==> config.mk <==
export PLATFORM = asap7
export DESIGN_NAME = jt900h_blkxfer_flat
export DESIGN_NICKNAME = d
export VERILOG_FILES = /design/src/rtl/jt900h_blkxfer_if.sv /design/src/rtl/jt900h_blkxfer.sv /design/src/flat_wrapper.sv
export SDC_FILE = /design/constraint.sdc
export NUM_CORES = 1
export LEC_CHECK = 0
export ABC_AREA = 1
export ABC_CLOCK_PERIOD_IN_PS = 770
export BUFFER_PORTS_ARGS = -buffer_cell BUFx3_ASAP7_75t_R
export CAP_MARGIN = 20
export CORE_MARGIN = 1
export CORE_UTILIZATION = 60
export CORNER = TC
export DETAILED_ROUTE_END_ITERATION = 7
export PLACE_DENSITY = 0.84
export SLEW_MARGIN = 0
export SYNTH_ARGS = -nofsm -noshare
export SYNTH_HDL_FRONTEND = slang
export SYNTH_SLANG_ARGS = --single-unit
==> constraint.sdc <==
# times in ps, capacitances in fF
create_clock -name clk -period 770 [get_ports clk]
set_input_delay 154 -clock clk [delete_from_list [all_inputs] [get_ports clk]]
set_output_delay 154 -clock clk [all_outputs]
set_load 10 [all_outputs]
==> src/rtl/jt900h_blkxfer_if.sv <==
// Memory-side handshake bus of the TLCS-900H block-transfer sequencer.
// The master issues rd/wr requests that are held until mem_ack.
interface jt900h_blkxfer_if #(
    parameter int AW = 24
);
    logic [AW-1:0] mem_addr;
    logic          mem_rd;
    logic          mem_wr;
    logic [15:0]   mem_dout;
    logic [15:0]   mem_din;
    logic          mem_ack;

    modport master (
        output mem_addr, mem_rd, mem_wr, mem_dout,
        input  mem_din, mem_ack
    );

    modport slave (
        input  mem_addr, mem_rd, mem_wr, mem_dout,
        output mem_din, mem_ack
    );
endinterface

==> src/rtl/jt900h_blkxfer.sv <==
// Sequencer for LDI/LDIR/LDD/LDDR (byte and word): read/write pairs with
// pointer/count write-back once per iteration.
//
// state | meaning
// IDLE  | waiting for start; operands latched on start
// RD    | read request at XHL, held until ack
// WR    | write request at XDE with captured data, held until ack
// UPD   | register-file/flag write strobe; repeat, stop or interrupt decision
// FIN   | done pulse (with rewind when a repeat was interrupted)
module jt900h_blkxfer #(
    parameter int AW = 24
) (
    input  logic        clk,
    input  logic        rst,
    input  logic        cen,
    input  logic        start,
    input  logic        rep,
    input  logic        dir,
    input  logic        wsize,
    input  logic [31:0] xhl_in,
    input  logic [31:0] xde_in,
    input  logic [15:0] bc_in,
    input  logic        irq,
    jt900h_blkxfer_if.master mem,
    output logic        reg_we,
    output logic [31:0] xhl_out,
    output logic [31:0] xde_out,
    output logic [15:0] bc_out,
    output logic        flag_v,
    output logic        flag_we,
    output logic        busy,
    output logic        done,
    output logic        rewind
);

    typedef enum logic [2:0] {
        IDLE = 3'd0,
        RD   = 3'd1,
        WR   = 3'd2,
        UPD  = 3'd3,
        FIN  = 3'd4
    } state_t;

    state_t      state_q, state_d;
    logic [31:0] xhl_q, xhl_d;
    logic [31:0] xde_q, xde_d;
    logic [15:0] bc_q, bc_d;
    logic        rep_q, rep_d;
    logic        dir_q, dir_d;
    logic        wsize_q, wsize_d;
    logic [15:0] data_q, data_d;
    logic        rewind_q, rewind_d;
    logic [31:0] xhl_out_q, xhl_out_d;
    logic [31:0] xde_out_q, xde_out_d;
    logic [15:0] bc_out_q, bc_out_d;
    logic        flag_v_q, flag_v_d;

    logic [31:0] step;
    logic [31:0] xhl_nx;
    logic [31:0] xde_nx;
    logic [15:0] bc_nx;
    logic        more;

    always_comb begin
        step   = wsize_q ? 32'd2 : 32'd1;
        xhl_nx = dir_q ? (xhl_q - step) : (xhl_q + step);
        xde_nx = dir_q ? (xde_q - step) : (xde_q + step);
        bc_nx  = bc_q - 16'd1;
        // In UPD the working count already holds the decremented value
        more   = rep_q && (bc_q != 16'd0);

        state_d   = state_q;
        xhl_d     = xhl_q;
        xde_d     = xde_q;
        bc_d      = bc_q;
        rep_d     = rep_q;
        dir_d     = dir_q;
        wsize_d   = wsize_q;
        data_d    = data_q;
        rewind_d  = rewind_q;
        xhl_out_d = xhl_out_q;
        xde_out_d = xde_out_q;
        bc_out_d  = bc_out_q;
        flag_v_d  = flag_v_q;

        if (cen) begin
            case (state_q)
                IDLE: begin
                    if (start) begin
                        xhl_d    = xhl_in;
                        xde_d    = xde_in;
                        bc_d     = bc_in;
                        rep_d    = rep;
                        dir_d    = dir;
                        wsize_d  = wsize;
                        rewind_d = 1'b0;
                        state_d  = RD;
                    end
                end
                RD: begin
                    if (mem.mem_ack) begin
                        data_d  = wsize_q ? mem.mem_din : {8'h00, mem.mem_din[7:0]};
                        state_d = WR;
                    end
                end
                WR: begin
                    if (mem.mem_ack) begin
                        xhl_d     = xhl_nx;
                        xde_d     = xde_nx;
                        bc_d      = bc_nx;
                        xhl_out_d = xhl_nx;
                        xde_out_d = xde_nx;
                        bc_out_d  = bc_nx;
                        flag_v_d  = (bc_nx != 16'd0);
                        state_d   = UPD;
                    end
                end
                UPD: begin
                    rewind_d = more && irq;
                    state_d  = (more && !irq) ? RD : FIN;
                end
                FIN: begin
                    state_d = IDLE;
                end
                default: begin
                    state_d = IDLE;
                end
            endcase
        end
    end

    always_ff @(posedge clk or posedge rst) begin
        if (rst) begin
            state_q   <= IDLE;
            xhl_q     <= '0;
            xde_q     <= '0;
            bc_q      <= '0;
            rep_q     <= 1'b0;
            dir_q     <= 1'b0;
            wsize_q   <= 1'b0;
            data_q    <= '0;
            rewind_q  <= 1'b0;
            xhl_out_q <= '0;
            xde_out_q <= '0;
            bc_out_q  <= '0;
            flag_v_q  <= 1'b0;
        end else begin
            state_q   <= state_d;
            xhl_q     <= xhl_d;
            xde_q     <= xde_d;
            bc_q      <= bc_d;
            rep_q     <= rep_d;
            dir_q     <= dir_d;
            wsize_q   <= wsize_d;
            data_q    <= data_d;
            rewind_q  <= rewind_d;
            xhl_out_q <= xhl_out_d;
            xde_out_q <= xde_out_d;
            bc_out_q  <= bc_out_d;
            flag_v_q  <= flag_v_d;
        end
    end

    // Requests are level-held; only the one-cycle strobes are cen-qualified
    assign mem.mem_rd   = (state_q == RD);
    assign mem.mem_wr   = (state_q == WR);
    assign mem.mem_addr = (state_q == RD) ? xhl_q[AW-1:0] :
                          (state_q == WR) ? xde_q[AW-1:0] : '0;
    assign mem.mem_dout = (state_q == WR) ? data_q : 16'h0000;

    assign reg_we  = (state_q == UPD) && cen;
    assign flag_we = (state_q == UPD) && cen;
    assign done    = (state_q == FIN) && cen;
    assign rewind  = (state_q == FIN) && cen && rewind_q;
    assign busy    = (state_q != IDLE);

    assign xhl_out = xhl_out_q;
    assign xde_out = xde_out_q;
    assign bc_out  = bc_out_q;
    assign flag_v  = flag_v_q;

endmodule

==> src/flat_wrapper.sv <==
// flat-port wrapper written by rule: the top's interface ports become plain ports
module jt900h_blkxfer_flat 
#(
    parameter int AW = 24
)
  (clk, rst, cen, start, rep, dir, wsize, xhl_in, xde_in, bc_in, irq, reg_we, xhl_out, xde_out, bc_out, flag_v, flag_we, busy, done, rewind, mem_mem_addr, mem_mem_rd, mem_mem_wr, mem_mem_dout, mem_mem_din, mem_mem_ack);
  jt900h_blkxfer_if #(.AW(AW)) mem_i ();
  input  logic clk;
  input  logic rst;
  input  logic cen;
  input  logic start;
  input  logic rep;
  input  logic dir;
  input  logic wsize;
  input  logic [31:0] xhl_in;
  input  logic [31:0] xde_in;
  input  logic [15:0] bc_in;
  input  logic irq;
  output logic reg_we;
  output logic [31:0] xhl_out;
  output logic [31:0] xde_out;
  output logic [15:0] bc_out;
  output logic flag_v;
  output logic flag_we;
  output logic busy;
  output logic done;
  output logic rewind;
  output wire logic [$bits(mem_i.mem_addr)-1:0] mem_mem_addr;
  output wire logic [$bits(mem_i.mem_rd)-1:0] mem_mem_rd;
  output wire logic [$bits(mem_i.mem_wr)-1:0] mem_mem_wr;
  output wire logic [$bits(mem_i.mem_dout)-1:0] mem_mem_dout;
  input wire logic [$bits(mem_i.mem_din)-1:0] mem_mem_din;
  input wire logic [$bits(mem_i.mem_ack)-1:0] mem_mem_ack;
  assign mem_mem_addr = mem_i.mem_addr;
  assign mem_mem_rd = mem_i.mem_rd;
  assign mem_mem_wr = mem_i.mem_wr;
  assign mem_mem_dout = mem_i.mem_dout;
  assign mem_i.mem_din = mem_mem_din;
  assign mem_i.mem_ack = mem_mem_ack;
  jt900h_blkxfer #(.AW(AW)) u_core (.clk(clk), .rst(rst), .cen(cen), .start(start), .rep(rep), .dir(dir), .wsize(wsize), .xhl_in(xhl_in), .xde_in(xde_in), .bc_in(bc_in), .irq(irq), .mem(mem_i), .reg_we(reg_we), .xhl_out(xhl_out), .xde_out(xde_out), .bc_out(bc_out), .flag_v(flag_v), .flag_we(flag_we), .busy(busy), .done(done), .rewind(rewind));
endmodule
==> results of run 1 <==
## worst max-delay path: stages (launching register included)
cell	delay (ps)
DFFASRHQNx1	77
INVx1	22
AND3x1	74
BUFx3	65
BUFx3	51
## through the flow
step / total power [W] / hold slack, ps / worst slack [ps] / utilization, % / cell area [um2]
after detailed placement: 0.003149 / 57.99 / 261.3 / 67.65 / 250.0
after global placement: 0.003124 / 57.81 / 271.3 / 67.65 / 250.0
after global routing: 0.003517 / 59.54 / 208.0 / 69.53 / 257.0
after CTS: 0.003389 / 57.54 / 217.4 / 69.30 / 256.1
final: 0.003407 / 57.58 / 225.5 / 69.53 / 257.0
after floorplan: 0.002813 / 55.80 / 113.2 / - / 231.8
## path summary, 6_finish.rpt
check / from / to / slack [ps] / cells after the start
max: u_core.state_q[1] / mem_mem_wr / 226 / 4
min: u_core.rewind_q / u_core.rewind_q / 58 / 1
max reg2reg: u_core.dir_q / u_core.xhl_q[24] / 264 / 10
min reg2reg: u_core.rewind_q / u_core.rewind_q / 58 / 1
max in group asynchronous: rst / u_core.xhl_out[24] / 480 / 4
min in group asynchronous: rst / u_core.xde_out[15] / 75 / 2
## final cells by class
class / count / share of cell area, %
Timing Repair Buffer: 244 / 8.715
Inverter: 300 / 5.214
Clock inverter: 12 / 0.8397
Multi-Input combinational cell: 1241 / 51.82
Clock buffer: 20 / 1.526
Tie cell: 184 / 3.132
Sequential cell: 184 / 27.14
Tap cell: 142 / 1.611
## synth_stat cells (30+ instances only)
cell type and number:
AND2x2 59, AND3x1 30, AO21x1 171, AOI21x1 117, BUFx2 62, DFFASRHQNx1 184
INVx1 292, NAND2x1 179, NOR2x1 199, OA21x2 82, OAI21x1 144, XNOR2x2 55
XOR2x2 77
## metal layers
metal | up-vias | track usage (%) | part of all wire, %
M3 | 1222 | 28.50 | 49
M5 | 0 | 3.081 | 2.6
M4 | 159 | 4.904 | 13
M1 | 6326 | - | -
M6 | 0 | 0 | 0
M7 | - | 0 | 0
M2 | 9388 | 32.05 | 35
## state kept, by name (all words and copies together) (netlist names)
signal           count
u_core.state_q       3
u_core.flag_v        1
u_core.data_q       16
u_core.xde_q        32
u_core.dir_q         1
u_core.xde_out      32
u_core.xhl_q        32
u_core.wsize_q       1
u_core.rewind_q      1
u_core.bc_out       16
u_core.bc_q         16
u_core.xhl_out      32
u_core.rep_q         1
## kinds of logic (layout without fill, tap and decap cells)
kind of cell / after synthesis / count (layout) / share of synthesized area (%)
compound gates: 578 / 578 / 27.65
xor+xnor: 136 / 136 / 9.772
fa+ha+maj: 2 / 2 / 0.1824
buf+inv: 380 / 576 / 9.316
flops: 184 / 184 / 31.17
other cells: 1 / 184 / 0.01954
simple gates: 525 / 525 / 21.89
## report_power, final
group          total, W  switching, W  leakage (nW)  internal (W)
clock network  0.000236      0.000121          7.46      0.000115
logic           0.00258       0.00161           144      0.000966
registers      0.000590      0.000110          31.6      0.000480
==> summary.md, run 1 <==
| Metric | Value |
|---|---|
| Horiz. Die Dim | ~21 um |
| Reg area | ~70 um2 |
| Setup TNS | 0 ps |
| Non-filler instance count after layout | 2327 |
| Clock transition at path regs | about 19 ps |
| Most frequent cells in the layout | 288 x INVx1, 238 x BUFx3, 199 x NOR2x1 |
| Synthesized flop and latch total | between 150 and 200 |
| Largest cells by area after synthesis | DFFASRHQNx1 31%, NOR2x1 7.8%, OAI21x1 7.5%, NAND2x1 7.0%, AO21x1 6.7% |
| Skew-Pair Late Insertion Delay | just over 90 ps |
| Multi-input gate area | approximately 130 um2 |
| Top cell type's share of synthesized area | about 31% |
| F_max | between 1.5 and 2 GHz |
| Peak VDD IR | 0.004151 V |
| PD cells | ~13000 mW/mm2 |
| Post-CTS Hold Buffers | 0 |
| Kind of end point of the critical path | output pin |
| Startpoint Class | flip-flop |
| Status | completed |
| Layout Skew | about 7.3 ps |
| RD Place Congestion | between 0.6 and 0.7 |
| Min Clock Period, post-route | around 540 ps |
| Post-CTS setup buffer count | 0 |
| Period utilisation layout | 70.71% |
| WL M4 | approximately 690 um |
| Fin nets | between 2000 and 2500 |
| Num ports | 233 |
| Fin. Hold Viols | 0 |
| Root Buffer | BUFx4 |
| Initial Util | roughly 61% |
| Pleak | between 150 and 200 nW |
| Final ANT Viol Nets | 0 |
| M3 Routed Length | 2567 um |
| Max-Cap Viols | 0 |
| WP data arrival | about 400 ps |
| CTS tree | done |
| DR vias | ~17000 |
| Vias in the first global route | between 15000 and 20000 |
| Num CTS Buffers | 17 |
| Iteration-0 DRC Markers | roughly 320 |
| Final Routed Wirelength | 5219 um |
| Post-cts resize count | 0 |
| Core area | 369.6 um2 |
| H-tree Lvls | 4 |
| Die area | 454.2 um2 |
| Commonest non-fill, non-tap cell in the layout | INVx1 |
| Iteration count of the initial detailed-routing pass | 4 |
| Slew Limit Fails | 0 |
| Area Overhead vs Synth | 14.82% |
| Worst Path Class, Setup | reg -> out |
| Hold crit path type | reg -> reg |
| Post-Syn Instances | around 1800 |
| Unrepaired setup endpoints after global routing | false |
| Post-Syn Area | 223.8 um2 |
| Overall Global Routing Usage | around 14% |
| Yosys warns | 1 |
| N_diodes | 0 |
| CP max FO | 32 |
| Residual DRC | 0 |
| FP Rows | between 70 and 80 |
| Main synth FF type | DFFASRHQNx1 |
| Drt via density | around 7.3 |
| Slew margin rel. | under 10% |
| Post-DP HPWL | 4000 um |
| DP Cell Count | between 2000 and 2500 |
| Die H | 21.31 um |
| Leading area contributor after synthesis | DFFASRHQNx1 |
| Synthesized area per cell | between 0.1 and 0.15 um2 |
| I/O Buffers | 232 |
| Worst endpoint required time | slightly above 600 ps |
| Congestion Overflow GR | 0 |
| CTS sink cnt | between 150 and 200 |
| Routed length per instance | 2.243 um |
| Fraction of registers with async set/reset | 100.0% |
| First-pass GRT wire length | 8168 um |
| Pin count of the biggest net entering global routing | around 140 |
| Final setup viols | 0 |
| CTS max path bufs | 2 |
| Post-synthesis sequential area ratio | a little under a third |
| Share of cells above drive strength 1 | 27.19% |
| Actual transition at the worst max-transition pin | just under 300 ps |
| M2 WL | 1828 um |
| Synth cell types | between 40 and 50 |
| Fillers | 1988 |
(Power assumes the default switching activity.)
==> run 2: changes to the inputs <==
--- a/config.mk
+++ b/config.mk
@@ -6,7 +6,7 @@
 export NUM_CORES = 1
 export LEC_CHECK = 0
 export ABC_AREA = 1
-export ABC_CLOCK_PERIOD_IN_PS = 770
+export ABC_CLOCK_PERIOD_IN_PS = 530
 export BUFFER_PORTS_ARGS = -buffer_cell BUFx3_ASAP7_75t_R
 export CAP_MARGIN = 20
 export CORE_MARGIN = 1
==> constraint.sdc (replaced) <==
# times in ps, capacitances in fF
create_clock -name clk -period 530 [get_ports clk]
set_input_delay 106 -clock clk [delete_from_list [all_inputs] [get_ports clk]]
set_output_delay 106 -clock clk [all_outputs]
set_load 10 [all_outputs]
==> summary.md, run 2 (synthesis results as in run 1) <==
| Metric | Value |
|---|---|
| Num ports | approximately 230 |
| Status | completed |
| Unrepaired setup endpoints after global routing | false |
| H-tree Lvls | 4 |
| Iteration count of the initial detailed-routing pass | 4 |
| Crit-path slowest cell | AND3x1 |
| Fin. Hold Viols | 0 |
| Max-Cap Viols | 0 |
| F_max | 2.032 GHz |
| Congestion Overflow GR | 0 |
| Most frequent cells in the layout | 288 x INVx1, 242 x BUFx3, 199 x NOR2x1 |
| Final ANT Viol Nets | 0 |
| Vias in the first global route | approximately 16000 |
| CTS tree | done |
| Peak VDD IR | approximately 0.0066 V |
| Post-DP HPWL | 4099 um |
| R2r endpoint | u_core.xde_q[29] |
| Final setup viols | 0 |
| Root Buffer | BUFx4 |
| Share of cells above drive strength 1 | roughly 27% |
| First-pass GRT wire length | between 8000 and 9000 um |
| CTS max path bufs | 2 |
| CP Launch Point | u_core.state_q[0] |
| Pin count of the biggest net entering global routing | 97 |
| Fillers | between 2000 and 2500 |
| Startpoint Class | flip-flop |
| Horiz. Die Dim | ~21 um |
| WP data arrival | just under 400 ps |
| PD cells | a little under 20000 mW/mm2 |
| CP max FO | 27 |
| Multi-input gate area | between 100 and 150 um2 |
| Commonest non-fill, non-tap cell in the layout | INVx1 |
| Die H | 21.31 um |
| Core area | ~370 um2 |
| Num CTS Buffers | 17 |
| Final Routed Wirelength | between 5000 and 6000 um |
| FP Rows | 71 |
| Die area | 454.2 um2 |
| Period utilisation layout | between 90% and 100% |
| Worst Path Class, Setup | reg -> out |
| CTS sink cnt | 184 |
| Setup TNS | 0 ps |
| Actual transition at the worst max-transition pin | around 270 ps |
| RR Startpoint | u_core.dir_q |
| Routed length per instance | about 2.2 um |
| Kind of end point of the critical path | output pin |
| Overall Global Routing Usage | 13.93% |
| Fin nets | ~2300 |
| R2r setup slk | between 50 and 60 ps |
| Slew margin rel. | approximately 17% |
| Residual DRC | 0 |
| Initial Util | 60.56% |
| Hold crit path type | in -> async |
| Cell breakdown of the critical path | INVx1, AND3x1, AO32x1, BUFx3 |
| Layout Skew | 9.986 ps |
| Min Clock Period, post-route | 492.2 ps |
| DR vias | 17270 |
| Skew-Pair Late Insertion Delay | between 90 and 100 ps |
| N_diodes | 0 |
| Drt via density | 7.410 |
| Post-CTS Hold Buffers | 0 |
| Post-cts resize count | 0 |
| Post-route cell area | roughly 260 um2 |
| Worst endpoint required time | roughly 420 ps |
| Pleak | ~180 nW |
| Post-CTS setup buffer count | 0 |
| Iteration-0 DRC Markers | around 270 |
| Clock transition at path regs | between 15 and 20 ps |
| Max stage delay on crit path | 97 ps |
| Placed Instance Area | between 200 and 300 um2 |
| Area Overhead vs Synth | 14.42% |
| RD Place Congestion | roughly 0.65 |
| CP endpoint | mem_mem_addr[16] |
| I/O Buffers | roughly 230 |
| Reg2reg path depth | 12 |
| Slew Limit Fails | 0 |
| Reg area | between 60 and 70 um2 |
## run 2: cell count changes in the layout (fill, tap and decap cells not counted), sizes merged
| cell | before | now |
|---|---|---|
| CKINVDC | 4 | 1 |
| INV | 308 | 310 |
| BUF | 264 | 269 |
## run 2: final cells by class
cell class | instances | area share, %
clock buffers | 20 | 1.532
clock inverters | 11 | 0.5010
inverters | 300 | 5.238
multi-input cells | 1241 | 52.00
flip-flops and latches | 184 | 27.24
well taps | 142 | 1.617
tie cells | 184 | 3.143
repair buffers | 249 | 8.734
## run 2: worst max-delay path, delay by kind of cell, from the launching register on
kind	cells	cell delay, ps
AND/OR/NAND/NOR	1	97
flip-flops	1	77
buffers and inverters	2	56
AO/OA/AOI/OAI	1	53
## run 2: worst min path at each step
stage	startpoint	to	slack, ps	cells after the start
after CTS	mem_mem_din[6]	u_core.data_q[6]	25	2
after global placement	u_core.rewind_q	u_core.rewind_q	58	1
after floorplan	u_core.rewind_q	u_core.rewind_q	56	1
final	rst	u_core.xde_out[15]	30	2
after detailed placement	u_core.rewind_q	u_core.rewind_q	59	1
after global routing	mem_mem_din[0]	u_core.data_q[0]	22	2
## run 2: through the flow
step | util, % | hold WS, ps | cells | total power, W | worst slack (ps)
global placement | 67.89 | 57.53 | 2300 | 0.004550 | 98.26
finish | 69.29 | 29.52 | 2331 | 0.004940 | 37.77
global route | 69.29 | 22.11 | 2331 | 0.005090 | 20.00
floorplan | - | 55.80 | 1989 | 0.004084 | 125.3
CTS | 69.29 | 25.49 | 2331 | 0.004918 | 40.25
detailed placement | 67.89 | 58.74 | 2300 | 0.004582 | 92.45
## run 2: power breakdown
| group | internal (W) | switching (W) | total, W |
|---|---|---|---|
| clock network | 0.000164 | 0.000167 | 0.000331 |
| registers | 0.000698 | 0.000162 | 0.000860 |
| logic | 0.00140 | 0.00235 | 0.00375 |
| total | 0.00226 | 0.00268 | 0.00494 |
## run 2: layer usage
| layer | track usage, % | routed length [um] | share of wire, % |
|---|---|---|---|
| M2 | 33.11 | 1853 | 35 |
| M3 | 28.25 | 2579 | 49 |
| M4 | 4.128 | 681 | 13 |
| M5 | 2.708 | 125 | 2.4 |
| M6 | 0 | 3 | 0.057 |
| M7 | 0 | 0 | 0 |
==> run 3: changes to the inputs <==
--- a/config.mk
+++ b/config.mk
@@ -6,14 +6,13 @@
 export NUM_CORES = 1
 export LEC_CHECK = 0
 export ABC_AREA = 1
-export ABC_CLOCK_PERIOD_IN_PS = 530
 export BUFFER_PORTS_ARGS = -buffer_cell BUFx3_ASAP7_75t_R
 export CAP_MARGIN = 20
 export CORE_MARGIN = 1
-export CORE_UTILIZATION = 60
+export CORE_UTILIZATION = 45
 export CORNER = TC
 export DETAILED_ROUTE_END_ITERATION = 7
-export PLACE_DENSITY = 0.84
+export PLACE_DENSITY = 0.66
 export SLEW_MARGIN = 0
 export SYNTH_ARGS = -nofsm -noshare
 export SYNTH_HDL_FRONTEND = slang
==> constraint.sdc (replaced) <==
# times in ps, capacitances in fF
create_clock -name clk -period 620 [get_ports clk]
set_input_delay 124 -clock clk [delete_from_list [all_inputs] [get_ports clk]]
set_output_delay 124 -clock clk [all_outputs]
set_load 10 [all_outputs]
==> summary.md, run 3 (synthesis results as in run 1) <==
| Metric | Value |
|---|---|
| Crit path max-delay family | simple AND/OR/NAND/NOR gates |
| FP Rows | between 80 and 90 |
| Drt via density | between 7 and 8 |
| F_max | 1.975 GHz |
| Skew-Pair Late Insertion Delay | about 85 ps |
| Actual transition at the worst max-transition pin | 230.4 ps |
| Stages on the worst setup path | 4 |
| Die H | about 24 um |
| Fillers | between 2000 and 3000 |
| CTS max path bufs | 2 |
| Iteration-0 DRC Markers | between 300 and 400 |
| Num ports | between 200 and 250 |
| Post-DP HPWL | between 4000 and 5000 um |
| Multi-input gate area | between 100 and 150 um2 |
| Post-CTS Hold Buffers | 0 |
| Min Clock Period, post-route | 506.4 ps |
| H-tree Lvls | 4 |
| Routed length per instance | roughly 2.4 um |
| N_diodes | 0 |
| Fin. Hold Viols | 0 |
| Layout Utilization | 52.45% |
| Horiz. Die Dim | around 24 um |
| DP Cell Count | about 2300 |
| Hold slack final | around 56 ps |
| Highest Signal Layer | M5 |
| Final setup viols | 0 |
| Final Routed Wirelength | ~5500 um |
| PD cells | 16690 mW/mm2 |
| Placed Instance Area | about 250 um2 |
| Root Buffer | BUFx8 |
| Vias in the first global route | ~15000 |
| Reg2reg path depth | 12 |
| Initial Util | a little under half |
| CTS sink cnt | roughly 180 |
| CTS tree | done |
| CP max FO | 27 |
| Pleak | around 190 nW |
| Die area | roughly 600 um2 |
| Max stage delay on crit path | around 100 ps |
| Core area | 492.6 um2 |
| Max-Cap Viols | 0 |
| WP buf/inv | 2 |
| Slew Limit Fails | 0 |
| Share of cells above drive strength 1 | between 20% and 30% |
| Post-CTS setup buffer count | 0 |
| Status | completed |
| Reg area | 69.75 um2 |
| M3 Routed Length | approximately 2600 um |
| Worst Path Class, Setup | reg -> out |
| Startpoint Class | flip-flop |
| Clock transition at path regs | between 10 and 15 ps |
| Setup TNS | 0 ps |
| DR vias | between 15000 and 20000 |
| Peak VDD IR | roughly 0.0047 V |
| Residual DRC | 0 |
| WP data arrival | 382 ps |
| Crit-path slowest cell | AND3x1 |
| First-pass GRT wire length | 8433 um |
| Layout Skew | ~8.3 ps |
| R2r setup slk | around 150 ps |
| Worst endpoint required time | between 400 and 500 ps |
| Post-cts resize count | 0 |
| Final ANT Viol Nets | 0 |
| Non-filler instance count after layout | 2350 |
| Kind of end point of the critical path | output pin |
| Unrepaired setup endpoints after global routing | false |
| Fin nets | 2281 |
| Post-route cell area | between 200 and 300 um2 |
| Area Overhead vs Synth | 15.45% |
| WL M4 | about 600 um |
| Most frequent cells in the layout | 288 x INVx1, 238 x BUFx3, 199 x NOR2x1 |
| RD Place Congestion | approximately 0.61 |
| Commonest non-fill, non-tap cell in the layout | INVx1 |
| Iteration count of the initial detailed-routing pass | 4 |
| Overall Global Routing Usage | between 10% and 20% |
| Period utilisation layout | between 80% and 90% |
| M2 WL | 2210 um |
| Slew margin rel. | roughly 28% |
| Cell breakdown of the critical path | INVx1, AND3x1, AO32x1, BUFx3 |
| Pin count of the biggest net entering global routing | between 100 and 150 |
| Hold crit path type | in -> async |
| Congestion Overflow GR | 0 |
| Num CTS Buffers | 17 |
| I/O Buffers | 232 |
[run 3: cell types whose count changed in the layout (fill, tap and decap cells not counted), sizes merged]
cell / delta
BUF: -1
INV: -1
CKINVDC: -1
[run 3: stage by stage]
step / setup WS (ps) / power [W]
6_report: 113.6 / 0.004312
5_1_grt: 98.49 / 0.004466
4_1_cts: 115.6 / 0.004311
3_5_place_dp: 160.7 / 0.003939
3_3_place_gp: 165.4 / 0.003928
2_1_floorplan: 197.3 / 0.003491
[run 3: final timing paths]
check / startpoint / endpoint
max reg2reg: u_core.dir_q / u_core.xhl_out[28]
min reg2reg: u_core.rewind_q / u_core.rewind_q
max: u_core.state_q[0] / mem_mem_addr[13]
max in group asynchronous: rst / u_core.state_q[1]
min in group clk: u_core.rewind_q / u_core.rewind_q
min: rst / u_core.xde_out[15]
[run 3: power by group]
group	switching, W	internal (W)	total (W)
clock	0.000153	0.000210	0.000363
combinational	0.00202	0.00120	0.00322
sequential	0.000134	0.000599	0.000732
[run 3: cell type report]
cell class	instances	share of cell area, %
Clock buffer	22	2.325
Clock inverter	9	0.3160
Inverter	300	5.192
Multi-Input combinational cell	1241	51.54
Sequential cell	184	27.00
Tap cell	164	1.851
Tie cell	184	3.115
Timing Repair Buffer	246	8.668
[run 3: per-layer routing]
metal  vias to the layer above  GRT usage (%)
M4                         148          4.365
M7                           -              0
M1                        6329              -
M2                        9323          27.70
M3                        1014          21.86
M6                           0              0
M5                           0          2.598
